### src/rtl/dmem_arbiter_if.sv
//------------------------------------------------------------------------------
// dmem_arbiter_if
//
// Bundles every bus signal of dmem_arbiter: the two requester ports
// (port 0 = processor load/store, port 1 = debug/VIO), the dmem-facing bus
// and the busy flag. Clock and reset stay outside as plain module ports.
//
// Signals:
//   req0/req1       request, held high until the matching ack
//   we0/we1         byte write enables, 0 = read
//   addr0/addr1     access address
//   wdata0/wdata1   write data
//   ack0/ack1       one-cycle completion pulse
//   rdata0/rdata1   read data, valid with ack, held otherwise
//   dmem_we         to dmem we
//   dmem_addr       to dmem daddr
//   dmem_wdata      to dmem indata
//   dmem_rdata      from dmem outdata
//   busy            arbiter has an access in flight
//
// Modports:
//   slave   arbiter side
//   master  environment side (the requesters plus the dmem instance)
//------------------------------------------------------------------------------
interface dmem_arbiter_if #(
  parameter int AW = 32,
  parameter int DW = 32
);
  localparam int BW = DW / 8;

  logic          req0;
  logic          req1;
  logic [BW-1:0] we0;
  logic [BW-1:0] we1;
  logic [AW-1:0] addr0;
  logic [AW-1:0] addr1;
  logic [DW-1:0] wdata0;
  logic [DW-1:0] wdata1;
  logic          ack0;
  logic          ack1;
  logic [DW-1:0] rdata0;
  logic [DW-1:0] rdata1;
  logic [BW-1:0] dmem_we;
  logic [AW-1:0] dmem_addr;
  logic [DW-1:0] dmem_wdata;
  logic [DW-1:0] dmem_rdata;
  logic          busy;

  modport slave (
    input  req0, req1, we0, we1, addr0, addr1, wdata0, wdata1, dmem_rdata,
    output ack0, ack1, rdata0, rdata1, dmem_we, dmem_addr, dmem_wdata, busy
  );

  modport master (
    output req0, req1, we0, we1, addr0, addr1, wdata0, wdata1, dmem_rdata,
    input  ack0, ack1, rdata0, rdata1, dmem_we, dmem_addr, dmem_wdata, busy
  );
endinterface

### src/rtl/dmem_arbiter.sv
//------------------------------------------------------------------------------
// dmem_arbiter
//
// Shares one data memory between the processor load/store port (port 0) and
// the debug/VIO port (port 1). Requests are serialised with a round-robin
// pointer; each access takes IDLE -> ISSUE -> CAPT and is acknowledged with a
// one-cycle pulse in the following IDLE cycle, together with the data dmem
// returned for the accessed word.
//
// Ports:
//   clk    system clock, all state on the rising edge
//   reset  synchronous, active-high reset
//   bus    dmem_arbiter_if.slave: requester ports, dmem bus and busy flag
//
// Timing (request sampled in IDLE at cycle N):
//   N+1 ISSUE : dmem_we/addr/wdata presented, write commits at end of cycle
//   N+2 CAPT  : dmem_rdata valid, captured into the winner's rdata
//   N+3 IDLE  : ack pulse; the other port may be granted in this same cycle
//------------------------------------------------------------------------------
module dmem_arbiter #(
  parameter int AW = 32,
  parameter int DW = 32
) (
  input  logic          clk,
  input  logic          reset,
  dmem_arbiter_if.slave bus
);
  localparam int BW = DW / 8;

  typedef enum logic [1:0] {
    IDLE  = 2'd0,
    ISSUE = 2'd1,
    CAPT  = 2'd2
  } state_e;

  state_e        state_q;
  logic          prio_q;      // port that wins when both request
  logic          winner_q;    // port owning the access in flight
  logic          ack0_q;
  logic          ack1_q;
  logic          busy_q;
  logic [DW-1:0] rdata0_q;
  logic [DW-1:0] rdata1_q;
  logic [BW-1:0] dmem_we_q;
  logic [AW-1:0] dmem_addr_q;
  logic [DW-1:0] dmem_wdata_q;

  // Arbitration decision for the current IDLE cycle.
  logic          req0_m;
  logic          req1_m;
  logic          grant_d;
  logic          winner_d;
  logic [BW-1:0] sel_we_d;
  logic [AW-1:0] sel_addr_d;
  logic [DW-1:0] sel_wdata_d;

  // A port whose ack is high is still holding req from the access that just
  // finished; masking it lets the other port take the next slot instead of
  // the same access being replayed.
  assign req0_m  = bus.req0 & ~ack0_q;
  assign req1_m  = bus.req1 & ~ack1_q;
  assign grant_d = req0_m | req1_m;
  // Lone requester wins; on contention the priority pointer decides.
  assign winner_d = (req0_m & req1_m) ? prio_q : req1_m;

  always_comb begin
    // NOTE: every output of this block gets a default first so no path
    // leaves it unassigned, which would otherwise infer a latch.
    sel_we_d    = bus.we0;
    sel_addr_d  = bus.addr0;
    sel_wdata_d = bus.wdata0;
    if (winner_d) begin
      sel_we_d    = bus.we1;
      sel_addr_d  = bus.addr1;
      sel_wdata_d = bus.wdata1;
    end
  end

  always_ff @(posedge clk) begin
    if (reset) begin
      // NOTE: the captured-read-data registers are reset too, so a port sees
      // a defined 0 before its first completion; there is no storage array
      // here that would need to be left unreset.
      state_q      <= IDLE;
      prio_q       <= 1'b0;
      winner_q     <= 1'b0;
      ack0_q       <= 1'b0;
      ack1_q       <= 1'b0;
      busy_q       <= 1'b0;
      rdata0_q     <= '0;
      rdata1_q     <= '0;
      dmem_we_q    <= '0;
      dmem_addr_q  <= '0;
      dmem_wdata_q <= '0;
    end else begin
      // NOTE: non-blocking assignments throughout, so every register here
      // updates from the values seen at the start of the cycle regardless
      // of statement order.
      ack0_q <= 1'b0;
      ack1_q <= 1'b0;

      case (state_q)
        IDLE: begin
          if (grant_d) begin
            // Latched copies are all the access uses from here on, so the
            // requester may change its inputs freely once it sees ack.
            dmem_we_q    <= sel_we_d;
            dmem_addr_q  <= sel_addr_d;
            dmem_wdata_q <= sel_wdata_d;
            winner_q     <= winner_d;
            prio_q       <= ~winner_d;
            busy_q       <= 1'b1;
            state_q      <= ISSUE;
          end
        end

        ISSUE: begin
          // Write enables are presented for exactly one cycle; address and
          // data stay put so dmem_rdata in CAPT refers to this access.
          dmem_we_q <= '0;
          state_q   <= CAPT;
        end

        CAPT: begin
          // Writes capture too: dmem returns the post-write word.
          if (winner_q) begin
            rdata1_q <= bus.dmem_rdata;
            ack1_q   <= 1'b1;
          end else begin
            rdata0_q <= bus.dmem_rdata;
            ack0_q   <= 1'b1;
          end
          busy_q  <= 1'b0;
          state_q <= IDLE;
        end

        default: begin
          dmem_we_q <= '0;
          busy_q    <= 1'b0;
          state_q   <= IDLE;
        end
      endcase
    end
  end

  assign bus.ack0       = ack0_q;
  assign bus.ack1       = ack1_q;
  assign bus.rdata0     = rdata0_q;
  assign bus.rdata1     = rdata1_q;
  assign bus.dmem_we    = dmem_we_q;
  assign bus.dmem_addr  = dmem_addr_q;
  assign bus.dmem_wdata = dmem_wdata_q;
  assign bus.busy       = busy_q;
endmodule

### src/flat_wrapper.sv
// flat-port wrapper written by rule: the top's interface ports become plain ports
module dmem_arbiter_flat 
#(
  parameter int AW = 32,
  parameter int DW = 32
)
  (clk, reset, bus_req0, bus_req1, bus_we0, bus_we1, bus_addr0, bus_addr1, bus_wdata0, bus_wdata1, bus_dmem_rdata, bus_ack0, bus_ack1, bus_rdata0, bus_rdata1, bus_dmem_we, bus_dmem_addr, bus_dmem_wdata, bus_busy);
  dmem_arbiter_if #(.AW(AW), .DW(DW)) bus_i ();
  input  logic clk;
  input  logic reset;
  input wire logic [$bits(bus_i.req0)-1:0] bus_req0;
  input wire logic [$bits(bus_i.req1)-1:0] bus_req1;
  input wire logic [$bits(bus_i.we0)-1:0] bus_we0;
  input wire logic [$bits(bus_i.we1)-1:0] bus_we1;
  input wire logic [$bits(bus_i.addr0)-1:0] bus_addr0;
  input wire logic [$bits(bus_i.addr1)-1:0] bus_addr1;
  input wire logic [$bits(bus_i.wdata0)-1:0] bus_wdata0;
  input wire logic [$bits(bus_i.wdata1)-1:0] bus_wdata1;
  input wire logic [$bits(bus_i.dmem_rdata)-1:0] bus_dmem_rdata;
  output wire logic [$bits(bus_i.ack0)-1:0] bus_ack0;
  output wire logic [$bits(bus_i.ack1)-1:0] bus_ack1;
  output wire logic [$bits(bus_i.rdata0)-1:0] bus_rdata0;
  output wire logic [$bits(bus_i.rdata1)-1:0] bus_rdata1;
  output wire logic [$bits(bus_i.dmem_we)-1:0] bus_dmem_we;
  output wire logic [$bits(bus_i.dmem_addr)-1:0] bus_dmem_addr;
  output wire logic [$bits(bus_i.dmem_wdata)-1:0] bus_dmem_wdata;
  output wire logic [$bits(bus_i.busy)-1:0] bus_busy;
  assign bus_i.req0 = bus_req0;
  assign bus_i.req1 = bus_req1;
  assign bus_i.we0 = bus_we0;
  assign bus_i.we1 = bus_we1;
  assign bus_i.addr0 = bus_addr0;
  assign bus_i.addr1 = bus_addr1;
  assign bus_i.wdata0 = bus_wdata0;
  assign bus_i.wdata1 = bus_wdata1;
  assign bus_i.dmem_rdata = bus_dmem_rdata;
  assign bus_ack0 = bus_i.ack0;
  assign bus_ack1 = bus_i.ack1;
  assign bus_rdata0 = bus_i.rdata0;
  assign bus_rdata1 = bus_i.rdata1;
  assign bus_dmem_we = bus_i.dmem_we;
  assign bus_dmem_addr = bus_i.dmem_addr;
  assign bus_dmem_wdata = bus_i.dmem_wdata;
  assign bus_busy = bus_i.busy;
  dmem_arbiter #(.AW(AW), .DW(DW)) u_core (.clk(clk), .reset(reset), .bus(bus_i));
endmodule
### config.mk
export PLATFORM = asap7
export DESIGN_NAME = dmem_arbiter_flat
export DESIGN_NICKNAME = d
export VERILOG_FILES = /design/src/rtl/dmem_arbiter_if.sv /design/src/rtl/dmem_arbiter.sv /design/src/flat_wrapper.sv
export SDC_FILE = /design/constraint.sdc
export NUM_CORES = 1
export LEC_CHECK = 0
export BUFFER_PORTS_ARGS = -buffer_cell BUFx2_ASAP7_75t_R
export CAP_MARGIN = 20
export CORE_MARGIN = 1.5
export CORE_UTILIZATION = 52
export CORNER = TC
export DETAILED_ROUTE_END_ITERATION = 12
export GPL_TIMING_DRIVEN = 0
export PLACE_DENSITY = 0.95
export SLEW_MARGIN = 5
export SYNTH_ARGS = -nofsm -noshare
export SYNTH_HDL_FRONTEND = slang
export SYNTH_SLANG_ARGS = --single-unit
### constraint.sdc
# times in ps, capacitances in fF
create_clock -name clk -period 340 [get_ports clk]
set_input_delay 17 -clock clk [delete_from_list [all_inputs] [get_ports clk]]
set_output_delay 17 -clock clk [all_outputs]
set_load 2 [all_outputs]
# After elaboration in Yosys (flattened, before gate mapping)
# Cells that the tools add are included.
[word_totals] register_bits=139 input_bits=172 elab_cells=43
[op_classes] n_eq_ne=3 muxes=12 bitwise=10 n_reduce_logical=7
[op_table] op="32-bit 2-to-1 mux" n=2
[op_table] op="2-bit AND reduction" n=5
[op_table] op="4-bit 2-to-1 mux" n=2
[op_table] op="4-bit case mux with 2 select lines" n=1
[op_table] op="1-bit NOT" n=6
[op_table] op="1-bit 2-to-1 mux" n=4
[op_table] op="2-bit case mux with 2 select lines" n=1
[op_table] op="1-bit bitwise AND" n=3
[op_table] op="2-bit by 1-bit equality test with 1-bit output (second input constant)" n=1
[op_table] op="2-bit equality test (second input constant)" n=1
[op_table] op="2-bit zero test" n=1
[op_table] op="2-bit 2-to-1 mux" n=1
[op_table] op="2-bit by 1-bit inequality test with 1-bit output (second input constant)" n=1
[op_table] op="1-bit case mux with 2 select lines" n=1
[op_table] op="2-bit OR reduction" n=1
[op_table] op="1-bit bitwise OR" n=1

# Logic depth before layout (Yosys ltp)
# Gate-level depths: netlist of the first run.
[depth] depth_word=7 ltp_mapped=6 depth_no_buf=4

# Worst setup path after synthesis of the first run
# OpenSTA, ideal clock, no wires.
[synth_path] path_type="flip-flop to flip-flop" startpoint="register u_core.state_q[1]" endpoint="register u_core.dmem_wdata_q[15] (netlist: u_core.bus.dmem_wdata[15])" setup_ps=20.3 arrival_time_ps=217.6 required_time_ps=319.7 path_slack_ps=102.1 path_stages_with_launch=7 path_buffers=2 synth_period_minus_slack_ps=237.9 cell_sequence="DFFHQNx1 AND2x4 AND2x2 AND2x2 BUFx6f BUFx2 AO221x2"
[synth_via] elab_chain_cells=2
[synth_rtl] element="from (decl)" line="dmem_arbiter.sv:36" source="state_e state_q;"
[synth_rtl] element="from (signal assigned)" line="dmem_arbiter.sv:84" source="state_q <= IDLE;"
[synth_rtl] element="from (signal assigned)" line="dmem_arbiter.sv:113" source="state_q <= ISSUE;"
[synth_rtl] element="from (signal assigned)" line="dmem_arbiter.sv:121" source="state_q <= CAPT;"
[synth_rtl] element="2-bit zero test" line="dmem_arbiter.sv:102" source="case (state_q)"
[synth_rtl] element="2-bit AND reduction (no line)"
[synth_rtl] element="to (signal assigned)" line="dmem_arbiter.sv:109" source="dmem_wdata_q <= sel_wdata_d;"
[synth_rtl] element="to (decl)" line="dmem_arbiter.sv:46" source="logic [DW-1:0] dmem_wdata_q;"
# No other way between the ends.
# A chain may end at the register's enable or synchronous reset.

# Worst setup path in the final report of the first run
[layout_path] startpoint="register u_core.state_q[1]" endpoint="register u_core.dmem_wdata_q[2] (netlist: u_core.bus.dmem_wdata[2])"
# The elaborated chain is that of the path after synthesis.

==> results by group, run 1 <==
Status
  – Outcome: complete, no violations

Placed design
  – HPWL Detailed: 1.99 mm
  – Pre-CTS setup slack: 80.2 ps
  – Buffers on Ports: 306
  – Placer's final routability congestion estimate: 0.614

Pwr
  – Worst vdd ir: 5110 uV
  – Pleak: 141 nW
  – Reg power frac: 0.382
  – Internal power: 1.08 mW
  – Switching component of the power: 0.393 mW
  – Clk pwr share: 0.377
  – Gate power share: 0.241
  – Net Sw Frac: 0.267
  – PD cells: 10200 mW/mm2

Worst setup path
  – Max incr delay on CP: 76 ps
  – CP cell instances: NAND2x1 > AO21x1 > AND2x2 > BUFx2 > AO221x2 > BUFx2
  – Worst Setup End Kind: flop
  – Crit-path max FO: 10
  – WS Path Type: reg -> reg
  – Required @ worst endpoint: 407 ps
  – Worst setup path startpoint: u_core.state_q[1]
  – Worst path top cell family by delay: simple AND/OR/NAND/NOR gates
  – CP bufs+invs: 2
  – Most frequent CP cell: BUFx2
  – Critical Path AT: 372 ps
  – Critical R2R Launch: u_core.state_q[1]
  – CP Launch Type: flop
  – CP max-delay cell: DFFHQNx1

Synthesis
  – Synth warn: 1
  – Mapped Cells: 614
  – Seq/Total Area, Yosys: 0.487
  – Area leader, netlist: DFFHQNx1
  – Top-area cell type share of the netlist area: 0.487
  – Post-synthesis cell area: 83.2 um2
  – #FFs+latches synth: 139
  – Top cells by area, synth: DFFHQNx1 49%, AO221x2 12%, OA211x2 9.4%
  – Netlist cell types: 20
  – Syn_nets: 786
  – Syn_area_per_cell: 0.135 um2

Clock network
  – CTS Root Buffer Type: BUFx4
  – Sink Count: 139
  – CTS tree: built
  – Worst-Skew Late Latency: 84 ps
  – Cts bufs inserted: 17
  – H-tree depth: 4
  – Worst-path clk slew: 15 ps
  – Post-CTS setup buffers: 0
  – Max Root-Sink Buffers: 2

Routing
  – Initial DRC Count: 398
  – Via count: 10700
  – Iteration count of the initial detailed-routing pass: 5
  – DRT Wirelength: 4.12 mm
  – Via/cell ratio: 7.34
  – Wire length per cell: 2.83 um
  – Drc violations: 0
  – Routed Antenna Nets: 0
  – Wl on M2: 1.07 mm
  – M4 routed WL: 765 um
  – M3 wire length: 1.98 mm

Final layout
  – Most frequent cells in the layout: 744 x BUFx2, 139 x INVx1, 139 x DFFHQNx1, 67 x OA211x2, 67 x AND3x1
  – Area delta synth->final: 73.2%
  – Number of inserted diodes: 0
  – Share of layout cells above drive strength 1: 0.687
  – Commonest non-fill, non-tap cell in the layout: BUFx2
  – Number of fill cells: 369
  – # nets final: 1521

GRT
  – Global-route wire length before repair: 4.63 mm
  – Vias in the first global route: 8199
  – Largest net degree at the start of global routing: 17
  – Gr usage total: 0.152
  – Grt total ovfl: 0

Floorplan
  – Die area: 245 um2
  – Starting density of the core: 0.532
  – Number of core rows: 46
  – IO Pins: 307
  – Placeable Area: 156 um2
  – DIE WIDTH: 15.6 um
  – Chip Height: 15.6 um

Timing
  – Max transition margin: 0.792
  – Setup_tns: 0 ps
  – Slew @ Worst Pin: 66.5 ps
  – Final hold vios: 0
  – Final setup fails: 0
  – Period utilization: 0.897
  – Fin Clk Skew: 6.97 ps
  – Pins Over Slew Limit: 0
  – Final WS setup: 35.1 ps
  – Max Clock Freq: 3.28 GHz
  – RSZ-0062 raised after global routing: false
  – Post-layout min period: 305 ps

Run
  – Max-cap violations: 0

Worst hold path
  – Hold Crit Class: in -> reg
  – Min-Delay Startpoint: reset
## path summary, 6_finish.rpt
path	endpoint	slack, ps	depth (start not counted)
max	u_core.bus.dmem_wdata[2]	35	6
min	u_core.bus.ack1	5	5
max reg2reg	u_core.bus.dmem_wdata[2]	35	6
min reg2reg	u_core.state_q[1]	81	1
## cell type report
cell class | count | area, um2 | share of cell area
inverter | 140 | 6.15 | 0.0427
clock buffer | 27 | 5.58 | 0.0388
multi-input combinational | 288 | 32.3 | 0.224
buffer | 47 | 4.20 | 0.0292
sequential | 139 | 40.5 | 0.281
clock inverter | 5 | 0.423 | 0.00294
timing repair buffer | 716 | 52.2 | 0.362
tap | 92 | 2.68 | 0.0186
## flip-flops by register name (all words and copies together) (netlist names)
signal,flops
u_core.prio_q,1
u_core.bus.rdata0,32
u_core.bus.dmem_wdata,32
u_core.bus.dmem_we,4
u_core.state_q,2
u_core.bus.ack1,1
u_core.winner_q,1
u_core.bus.rdata1,32
u_core.bus.ack0,1
u_core.bus.busy,1
u_core.bus.dmem_addr,32
## cell families after synthesis
logic type,share of synthesized area
buf+inv,0.124
flops,0.487
simple gates,0.157
compound gates,0.231
## per-layer routing
layer | up-vias | share of wire | global-route usage
M4 | 333 | 0.19 | 0.0962
M3 | 1549 | 0.48 | 0.305
M7 | - | 0 | 0
M2 | 5231 | 0.26 | 0.281
M5 | 10 | 0.073 | 0.0626
M6 | 0 | 0.0015 | 0
M1 | 3553 | - | -
## Yosys cell counts (all sizes together)
cell	instances
AND2	7
AND3	67
AO21	3
AO221	64
AO222	4
AOI21	1
BUF	47
DFFHQN	139
INV	140
NAND2	67
NOR2	4
OA21	1
OA211	67
OR3	3
## tightest hold or removal path, delay by kind of cell
kind | cells | cell delay, ps
buffers and inverters | 4 | 73
and+or+nand+nor | 1 | 12
## power by group through the flow
stage / logic [mW] / registers [mW] / clock network, mW
after global routing: 0.360 / 0.562 / 0.565
after global placement: 0.231 / 0.572 / 0
after detailed placement: 0.234 / 0.573 / 0
final: 0.355 / 0.562 / 0.555
after CTS: 0.287 / 0.558 / 0.545
after floorplan: 0.142 / 0.571 / 0
## metrics by stage
step / power, mW / instance area [um2] / utilization / std cells / hold slack [ps]
CTS: 1.39 / 130 / 0.829 / 1255 / -34.0
finish: 1.47 / 144 / 0.922 / 1454 / 5.49
global route: 1.49 / 144 / 0.922 / 1454 / 3.94
detailed placement: 0.806 / 108 / 0.692 / 1012 / 42.4
global placement: 0.803 / 108 / 0.692 / 1012 / 41.3
floorplan: 0.712 / 83.1 / - / 614 / 14.2
## repair_timing
action / 4_1_cts / 5_1_grt
resized for setup: 0 / 0
hold buffers: 211 / 199
endpoints found under the hold margin: 136 / 127
(Power assumes the default switching activity.)
==> run 2: changes to the inputs <==
--- a/config.mk
+++ b/config.mk
@@ -5,11 +5,13 @@
 export SDC_FILE = /design/constraint.sdc
 export NUM_CORES = 1
 export LEC_CHECK = 0
+export ABC_AREA = 1
 export BUFFER_PORTS_ARGS = -buffer_cell BUFx2_ASAP7_75t_R
 export CAP_MARGIN = 20
 export CORE_MARGIN = 1.5
-export CORE_UTILIZATION = 52
+export CORE_UTILIZATION = 55
 export CORNER = TC
+export CTS_CLUSTER_SIZE = 20
 export DETAILED_ROUTE_END_ITERATION = 12
 export GPL_TIMING_DRIVEN = 0
 export PLACE_DENSITY = 0.95
==> run 2 against run 1 <==
  * The run now ends with setup timing unresolved
  * Power grew 9.5%
  * Clock power is 2% lower
  * Sequential power about the same
  * Count of clock-buffer cells in the layout is 8 lower
  * Register-to-register slack got worse by 39 ps
  * Cell count rose by 23%
  * Largest cell class unchanged
==> results by group, run 2 <==
Pwr
  – Gate power share: 0.313
  – Total power: 1.61 mW
  – Net Sw Frac: 0.355
  – Worst vdd ir: 5310 uV
  – Internal power: 1.04 mW
  – Reg power frac: 0.351
  – Pleak: 157 nW
  – Clk pwr share: 0.337
  – PD cells: 9090 mW/mm2
  – Switching component of the power: 0.572 mW

Timing
  – Pins Over Slew Limit: 0
  – Period utilization: 1.01
  – Post-layout min period: 344 ps
  – Fin Clk Skew: 7.24 ps
  – Setup_tns: -11.5 ps
  – Slew @ Worst Pin: 78.8 ps
  – Final setup fails: 5
  – Final WS setup: -4.41 ps
  – Hold Slack: 5.07 ps
  – Final hold vios: 0
  – Max transition margin: 0.754
  – Max Clock Freq: 2.90 GHz

Routing
  – Wire length per cell: 2.96 um
  – Drc violations: 0
  – Routed Antenna Nets: 0
  – Via count: 13000
  – Via/cell ratio: 7.26
  – DRT Wirelength: 5.31 mm
  – Iteration count of the initial detailed-routing pass: 4
  – Initial DRC Count: 280

Synthesis
  – Seq/Total Area, Yosys: 0.381
  – Area leader, netlist: DFFHQNx1
  – #FFs+latches synth: 139
  – Synth warn: 1
  – Top cells by area, synth: DFFHQNx1 38%, AOI21x1 24%, NAND3x1 9.2%
  – List of most frequent post-synthesis cells: 223 x AOI21x1, 192 x INVx1, 139 x DFFHQNx1
  – Syn_nets: 1000
  – Main synth FF type: DFFHQNx1
  – Count leader, synth: AOI21x1
  – Mapped Cells: 828
  – Syn_area_per_cell: 0.129 um2
  – Netlist cell types: 21
  – Top-area cell type share of the netlist area: 0.381
  – Post-synthesis cell area: 106 um2
  – Post-synth ARST share: 0

Floorplan
  – Die area: 286 um2
  – Starting density of the core: 0.557
  – Number of core rows: 51
  – DIE WIDTH: 16.9 um
  – Placeable Area: 191 um2
  – Chip Height: 16.9 um
  – IO Pins: 307

GRT
  – Largest net degree at the start of global routing: 17
  – Gr usage total: 0.162
  – Vias in the first global route: 10100
  – Grt total ovfl: 0
  – Global-route wire length before repair: 5.70 mm

Clock network
  – CTS Root Buffer Type: BUFx4
  – Cts bufs inserted: 17
  – Max Root-Sink Buffers: 2
  – Sink Count: 139
  – CTS resizes: 0
  – CTS tree: built
  – Worst-path clk slew: 17 ps
  – Worst-Skew Late Latency: 87 ps
  – H-tree depth: 4

Placed design
  – Placed insts: 1235
  – HPWL Detailed: 2.27 mm
  – Placer's final routability congestion estimate: 0.566
  – Pre-CTS setup slack: 56.7 ps
  – Buffers on Ports: 305
  – Placed standard-cell area: 132 um2

Worst hold path
  – Hold Crit Class: in -> reg

Final layout
  – Area delta synth->final: 66.5%
  – Most frequent cells in the layout: 884 x BUFx2, 223 x AOI21x1, 192 x INVx1, 139 x DFFHQNx1, 61 x NAND3x1
  – # nets final: 1849
  – Fin util: 0.927
  – Final instance area: 177 um2
  – Share of layout cells above drive strength 1: 0.554
  – Commonest non-fill, non-tap cell in the layout: BUFx2
  – Layout Cells excl Fill: 1792
  – Number of inserted diodes: 0

Status
  – Failing checks: setup timing
  – Outcome: complete, but fails checks

Worst setup path
  – Crit-path max FO: 10
  – Worst Setup End Kind: flop
  – Required @ worst endpoint: 413 ps
  – CP Launch Type: flop
  – Critical Path AT: 418 ps
  – WS Path Type: reg -> reg

Run
  – Max-cap violations: 0
## run 2: changes by cell type after synthesis, sizes merged, moves of 4 or more
cell / delta
BUF: +17
AOI21: +222
AO21: +31
AO221: -64
AO222: -4
OAI21: +8
NAND3: +61
NAND2: -56
AOI211: +32
AND3: -63
NOR3: +8
OA211: -67
INV: +53
NOR2: +40
## run 2: worst paths after layout
| path | startpoint | endpoint | slack [ps] | depth (start not counted) |
|---|---|---|---|---|
| min reg2reg | u_core.bus.rdata1[9] | u_core.bus.rdata1[9] | 55 | 1 |
| max | u_core.state_q[1] | u_core.bus.dmem_addr[28] | -4 | 10 |
| min | bus_dmem_rdata[10] | u_core.bus.rdata1[10] | 5 | 6 |
| max reg2reg | u_core.state_q[1] | u_core.bus.dmem_addr[28] | -4 | 10 |
## run 2: logic make-up (layout without fill, tap and decap cells)
family / after synthesis / in the layout / synth area share
flip-flops: 139 / 139 / 0.381
AND/OR/NAND/NOR: 133 / 133 / 0.158
AO/OA/AOI/OAI: 299 / 299 / 0.336
buffers and inverters: 257 / 1119 / 0.126
## run 2: layout make-up
class                      instances  area (um2)
buffer                            64        4.97
clock buffer                      19        4.01
clock inverter                    13        3.24
fill                             352        13.9
inverter                         193        8.46
multi-input combinational        432        52.5
sequential                       139        40.5
tap                              102        2.97
timing repair buffer             830        60.6
## run 2: what timing repair did
action	4_1_cts	5_1_grt
hold endpoints to repair	138	123
hold buffers	256	266
setup buffers	0	3
setup endpoints to repair	0	5
## run 2: worst max-delay path: stages, from the launching register on
cell and delay [ps]:
DFFHQNx1 75, NAND2x2 22, BUFx3 24, AO21x1 27, INVx2 21, BUFx3 41
BUFx4f 40, OAI21x1 17, BUFx2 22, AOI21x1 13, BUFx2 23
## run 2: power by group through the flow
stage                     Sequential, mW  Clock, mW  Combinational, mW
after floorplan                    0.574          0              0.229
after global placement             0.575          0              0.328
after detailed placement           0.576          0              0.332
after CTS                          0.560      0.521              0.405
after global routing               0.565      0.547              0.512
final                              0.565      0.542              0.504
## run 2: routing by layer
| layer | part of all wire | wire length (um) | up-vias | GRT usage |
|---|---|---|---|---|
| M3 | 0.49 | 2620 | 1662 | 0.350 |
| M1 | - | - | 4340 | - |
| M7 | 0.00038 | 2 | - | 0 |
| M4 | 0.16 | 833 | 458 | 0.0850 |
| M5 | 0.10 | 535 | 4 | 0.0683 |
| M2 | 0.25 | 1310 | 6547 | 0.285 |
| M6 | 0.0013 | 7 | 2 | 0 |
==> run 3: changes to the inputs <==
==> constraint.sdc (replaced) <==
# times in ps, capacitances in fF
create_clock -name clk -period 340 [get_ports clk]
set_input_delay 0 -clock clk [delete_from_list [all_inputs] [get_ports clk]]
set_output_delay 0 -clock clk [all_outputs]
set_load 2 [all_outputs]
==> run 3 against run 2 <==
  * The run ends with hold timing, setup timing unresolved
  * Clock power hardly changed
  * Non-clock buffer count is 36 higher
  * Clock skew is 2.1 ps lower
  * Critical endpoint is now u_core.bus.dmem_wdata[25]
  * Global-route usage is 0.097 points higher
  * Routed wire length is 2.9% higher
  * Via count is 4.4% higher
  * Die area stayed put
  * Power is 0.79% higher
  * Utilization is 1.4 points higher
  * Flip-flop and latch count stayed put
  * Sequential power hardly changed
  * Critical path depth is 1 higher
==> results by group, run 3 (synthesis gave the netlist of run 2 again) <==
Pwr
  – Clk pwr share: 0.334
  – Net Sw Frac: 0.356
  – Total power: 1.62 mW
  – Internal power: 1.05 mW
  – PD cells: 9030 mW/mm2
  – Switching component of the power: 0.579 mW
  – Worst vdd ir: 5150 uV
  – Gate power share: 0.318
  – Pleak: 160 nW
  – Reg power frac: 0.348

Timing
  – Max transition margin: 0.747
  – Slew @ Worst Pin: 81.1 ps
  – Final setup fails: 17
  – Post-layout min period: 347 ps
  – Fin Clk Skew: 5.18 ps
  – Period utilization: 1.02
  – Final WS setup: -7.07 ps
  – Final hold vios: 25
  – Pins Over Slew Limit: 0
  – Hold Slack: -51.4 ps
  – Max Clock Freq: 2.88 GHz
  – Setup_tns: -58.9 ps

Worst setup path
  – Most frequent CP cell: BUFx6f
  – Critical R2R Launch: u_core.bus.ack1
  – Reg2reg setup slack: -7 ps
  – Reg2reg end: u_core.bus.dmem_wdata[25]
  – CP max-delay cell: DFFHQNx1
  – Reg2Reg Depth: 11
  – Critical Path End: u_core.bus.dmem_wdata[25]
  – Required @ worst endpoint: 412 ps
  – WS Path Type: reg -> reg
  – Max incr delay on CP: 67 ps
  – CP bufs+invs: 6
  – CP cell instances: AND2x2 > BUFx6f > OAI21x1 > BUFx3 > NOR2x2 > BUFx6f > BUFx6f > AOI21x1 > BUFx2 > AOI21x1 > BUFx2
  – CP Launch Type: flop
  – CP Depth: 11
  – Worst setup path startpoint: u_core.bus.ack1
  – Crit-path max FO: 10
  – Critical Path AT: 419 ps
  – Worst path top cell family by delay: buffers and inverters
  – Worst Setup End Kind: flop

Routing
  – Iteration count of the initial detailed-routing pass: 5
  – M3 wire length: 2.67 mm
  – M4 routed WL: 933 um
  – Via count: 13600
  – Via/cell ratio: 7.43
  – DRT Wirelength: 5.46 mm
  – Routed Antenna Nets: 0
  – Drc violations: 0
  – Initial DRC Count: 245
  – Wl on M2: 1.38 mm
  – Wire length per cell: 2.99 um

Clock network
  – H-tree depth: 4
  – Post-CTS setup buffers: 0
  – Worst-Skew Late Latency: 85 ps
  – CTS Root Buffer Type: BUFx4
  – Sink Count: 139
  – Max Root-Sink Buffers: 2
  – Cts bufs inserted: 17
  – Worst-path clk slew: 20 ps
  – CTS tree: built

Final layout
  – Share of layout cells above drive strength 1: 0.563
  – Commonest non-fill, non-tap cell in the layout: BUFx2
  – Most frequent cells in the layout: 923 x BUFx2, 223 x AOI21x1, 192 x INVx1, 139 x DFFHQNx1, 61 x NAND3x1
  – # nets final: 1885
  – Area delta synth->final: 68.9%
  – Fin util: 0.941
  – Number of fill cells: 291
  – Number of inserted diodes: 0

Floorplan
  – Starting density of the core: 0.557
  – Chip Height: 16.9 um
  – Die area: 286 um2
  – DIE WIDTH: 16.9 um
  – Placeable Area: 191 um2
  – Number of core rows: 51
  – IO Pins: 307

GRT
  – Grt total ovfl: 0
  – Global-route wire length before repair: 5.75 mm
  – Largest net degree at the start of global routing: 17
  – Vias in the first global route: 10300
  – Gr usage total: 0.163

Run
  – Max-cap violations: 0

Placed design
  – HPWL Detailed: 2.27 mm
  – Pre-CTS setup slack: 56.7 ps
  – Placer's final routability congestion estimate: 0.566
  – Buffers on Ports: 305

Status
  – Outcome: complete, but fails checks
  – Failing checks: hold timing, setup timing

Worst hold path
  – Hold Crit Class: in -> reg
## run 3: changes by cell type in the layout (fill, tap and decap cells not counted)
cell   delta
BUFx2    +39
BUFx3     -3
## run 3: power by group through the flow
stage / clock network (mW) / logic, mW / registers (mW)
3_5_place_dp: 0 / 0.332 / 0.576
5_1_grt: 0.548 / 0.522 / 0.565
2_1_floorplan: 0 / 0.229 / 0.574
6_report: 0.543 / 0.516 / 0.565
4_1_cts: 0.521 / 0.398 / 0.560
3_3_place_gp: 0 / 0.328 / 0.575
## run 3: layout make-up
type                       count  area, um2  share of cell area
buffer                        64       4.97              0.0276
clock buffer                  19       4.01              0.0223
clock inverter                13       3.24              0.0180
inverter                     193       8.46              0.0470
multi-input combinational    432       52.5               0.292
sequential                   139       40.5               0.225
tap                          102       2.97              0.0165
timing repair buffer         866       63.1               0.351
## run 3: metrics by stage
step | hold slack, ps | instance area [um2] | instances
2_1_floorplan | 9.21 | 106 | 828
3_3_place_gp | 27.1 | 132 | 1235
3_5_place_dp | 27.7 | 132 | 1235
4_1_cts | -59.2 | 158 | 1523
5_1_grt | -54.3 | 180 | 1828
6_report | -51.4 | 180 | 1828
## run 3: worst reg2reg max path, delay by kind of cell, from the launching register on
| family | cells | stage delay [ps] |
|---|---|---|
| buf+inv | 6 | 165 |
| flops | 1 | 67 |
| simple gates | 2 | 59 |
| compound gates | 3 | 43 |
## run 3: repair_timing
item	in CTS	in global routing
resized for setup	0	0
endpoints found under the hold margin	139	136
hold buffers	256	305
## run 3: metal layers
metal | GRT usage | part of all wire | vias up
M1 | - | - | 4412
M2 | 0.287 | 0.25 | 6775
M3 | 0.349 | 0.49 | 1932
M4 | 0.0853 | 0.17 | 444
M5 | 0.0731 | 0.084 | 18
M6 | 0 | 0.0016 | 6
M7 | 0 | 0.0035 | -
## run 3: worst min-delay path by stage
stage | start | endpoint | slack, ps | depth (start not counted)
4_1_cts | bus_addr0[20] | u_core.bus.dmem_addr[20] | -59 | 3
3_5_place_dp | bus_addr1[6] | u_core.bus.dmem_addr[6] | 28 | 3
5_1_grt | bus_addr0[15] | u_core.bus.dmem_addr[15] | -54 | 3
2_1_floorplan | bus_addr1[0] | u_core.bus.dmem_addr[0] | 9 | 2
3_3_place_gp | bus_addr1[17] | u_core.bus.dmem_addr[17] | 27 | 3
6_report | bus_addr0[15] | u_core.bus.dmem_addr[15] | -51 | 3
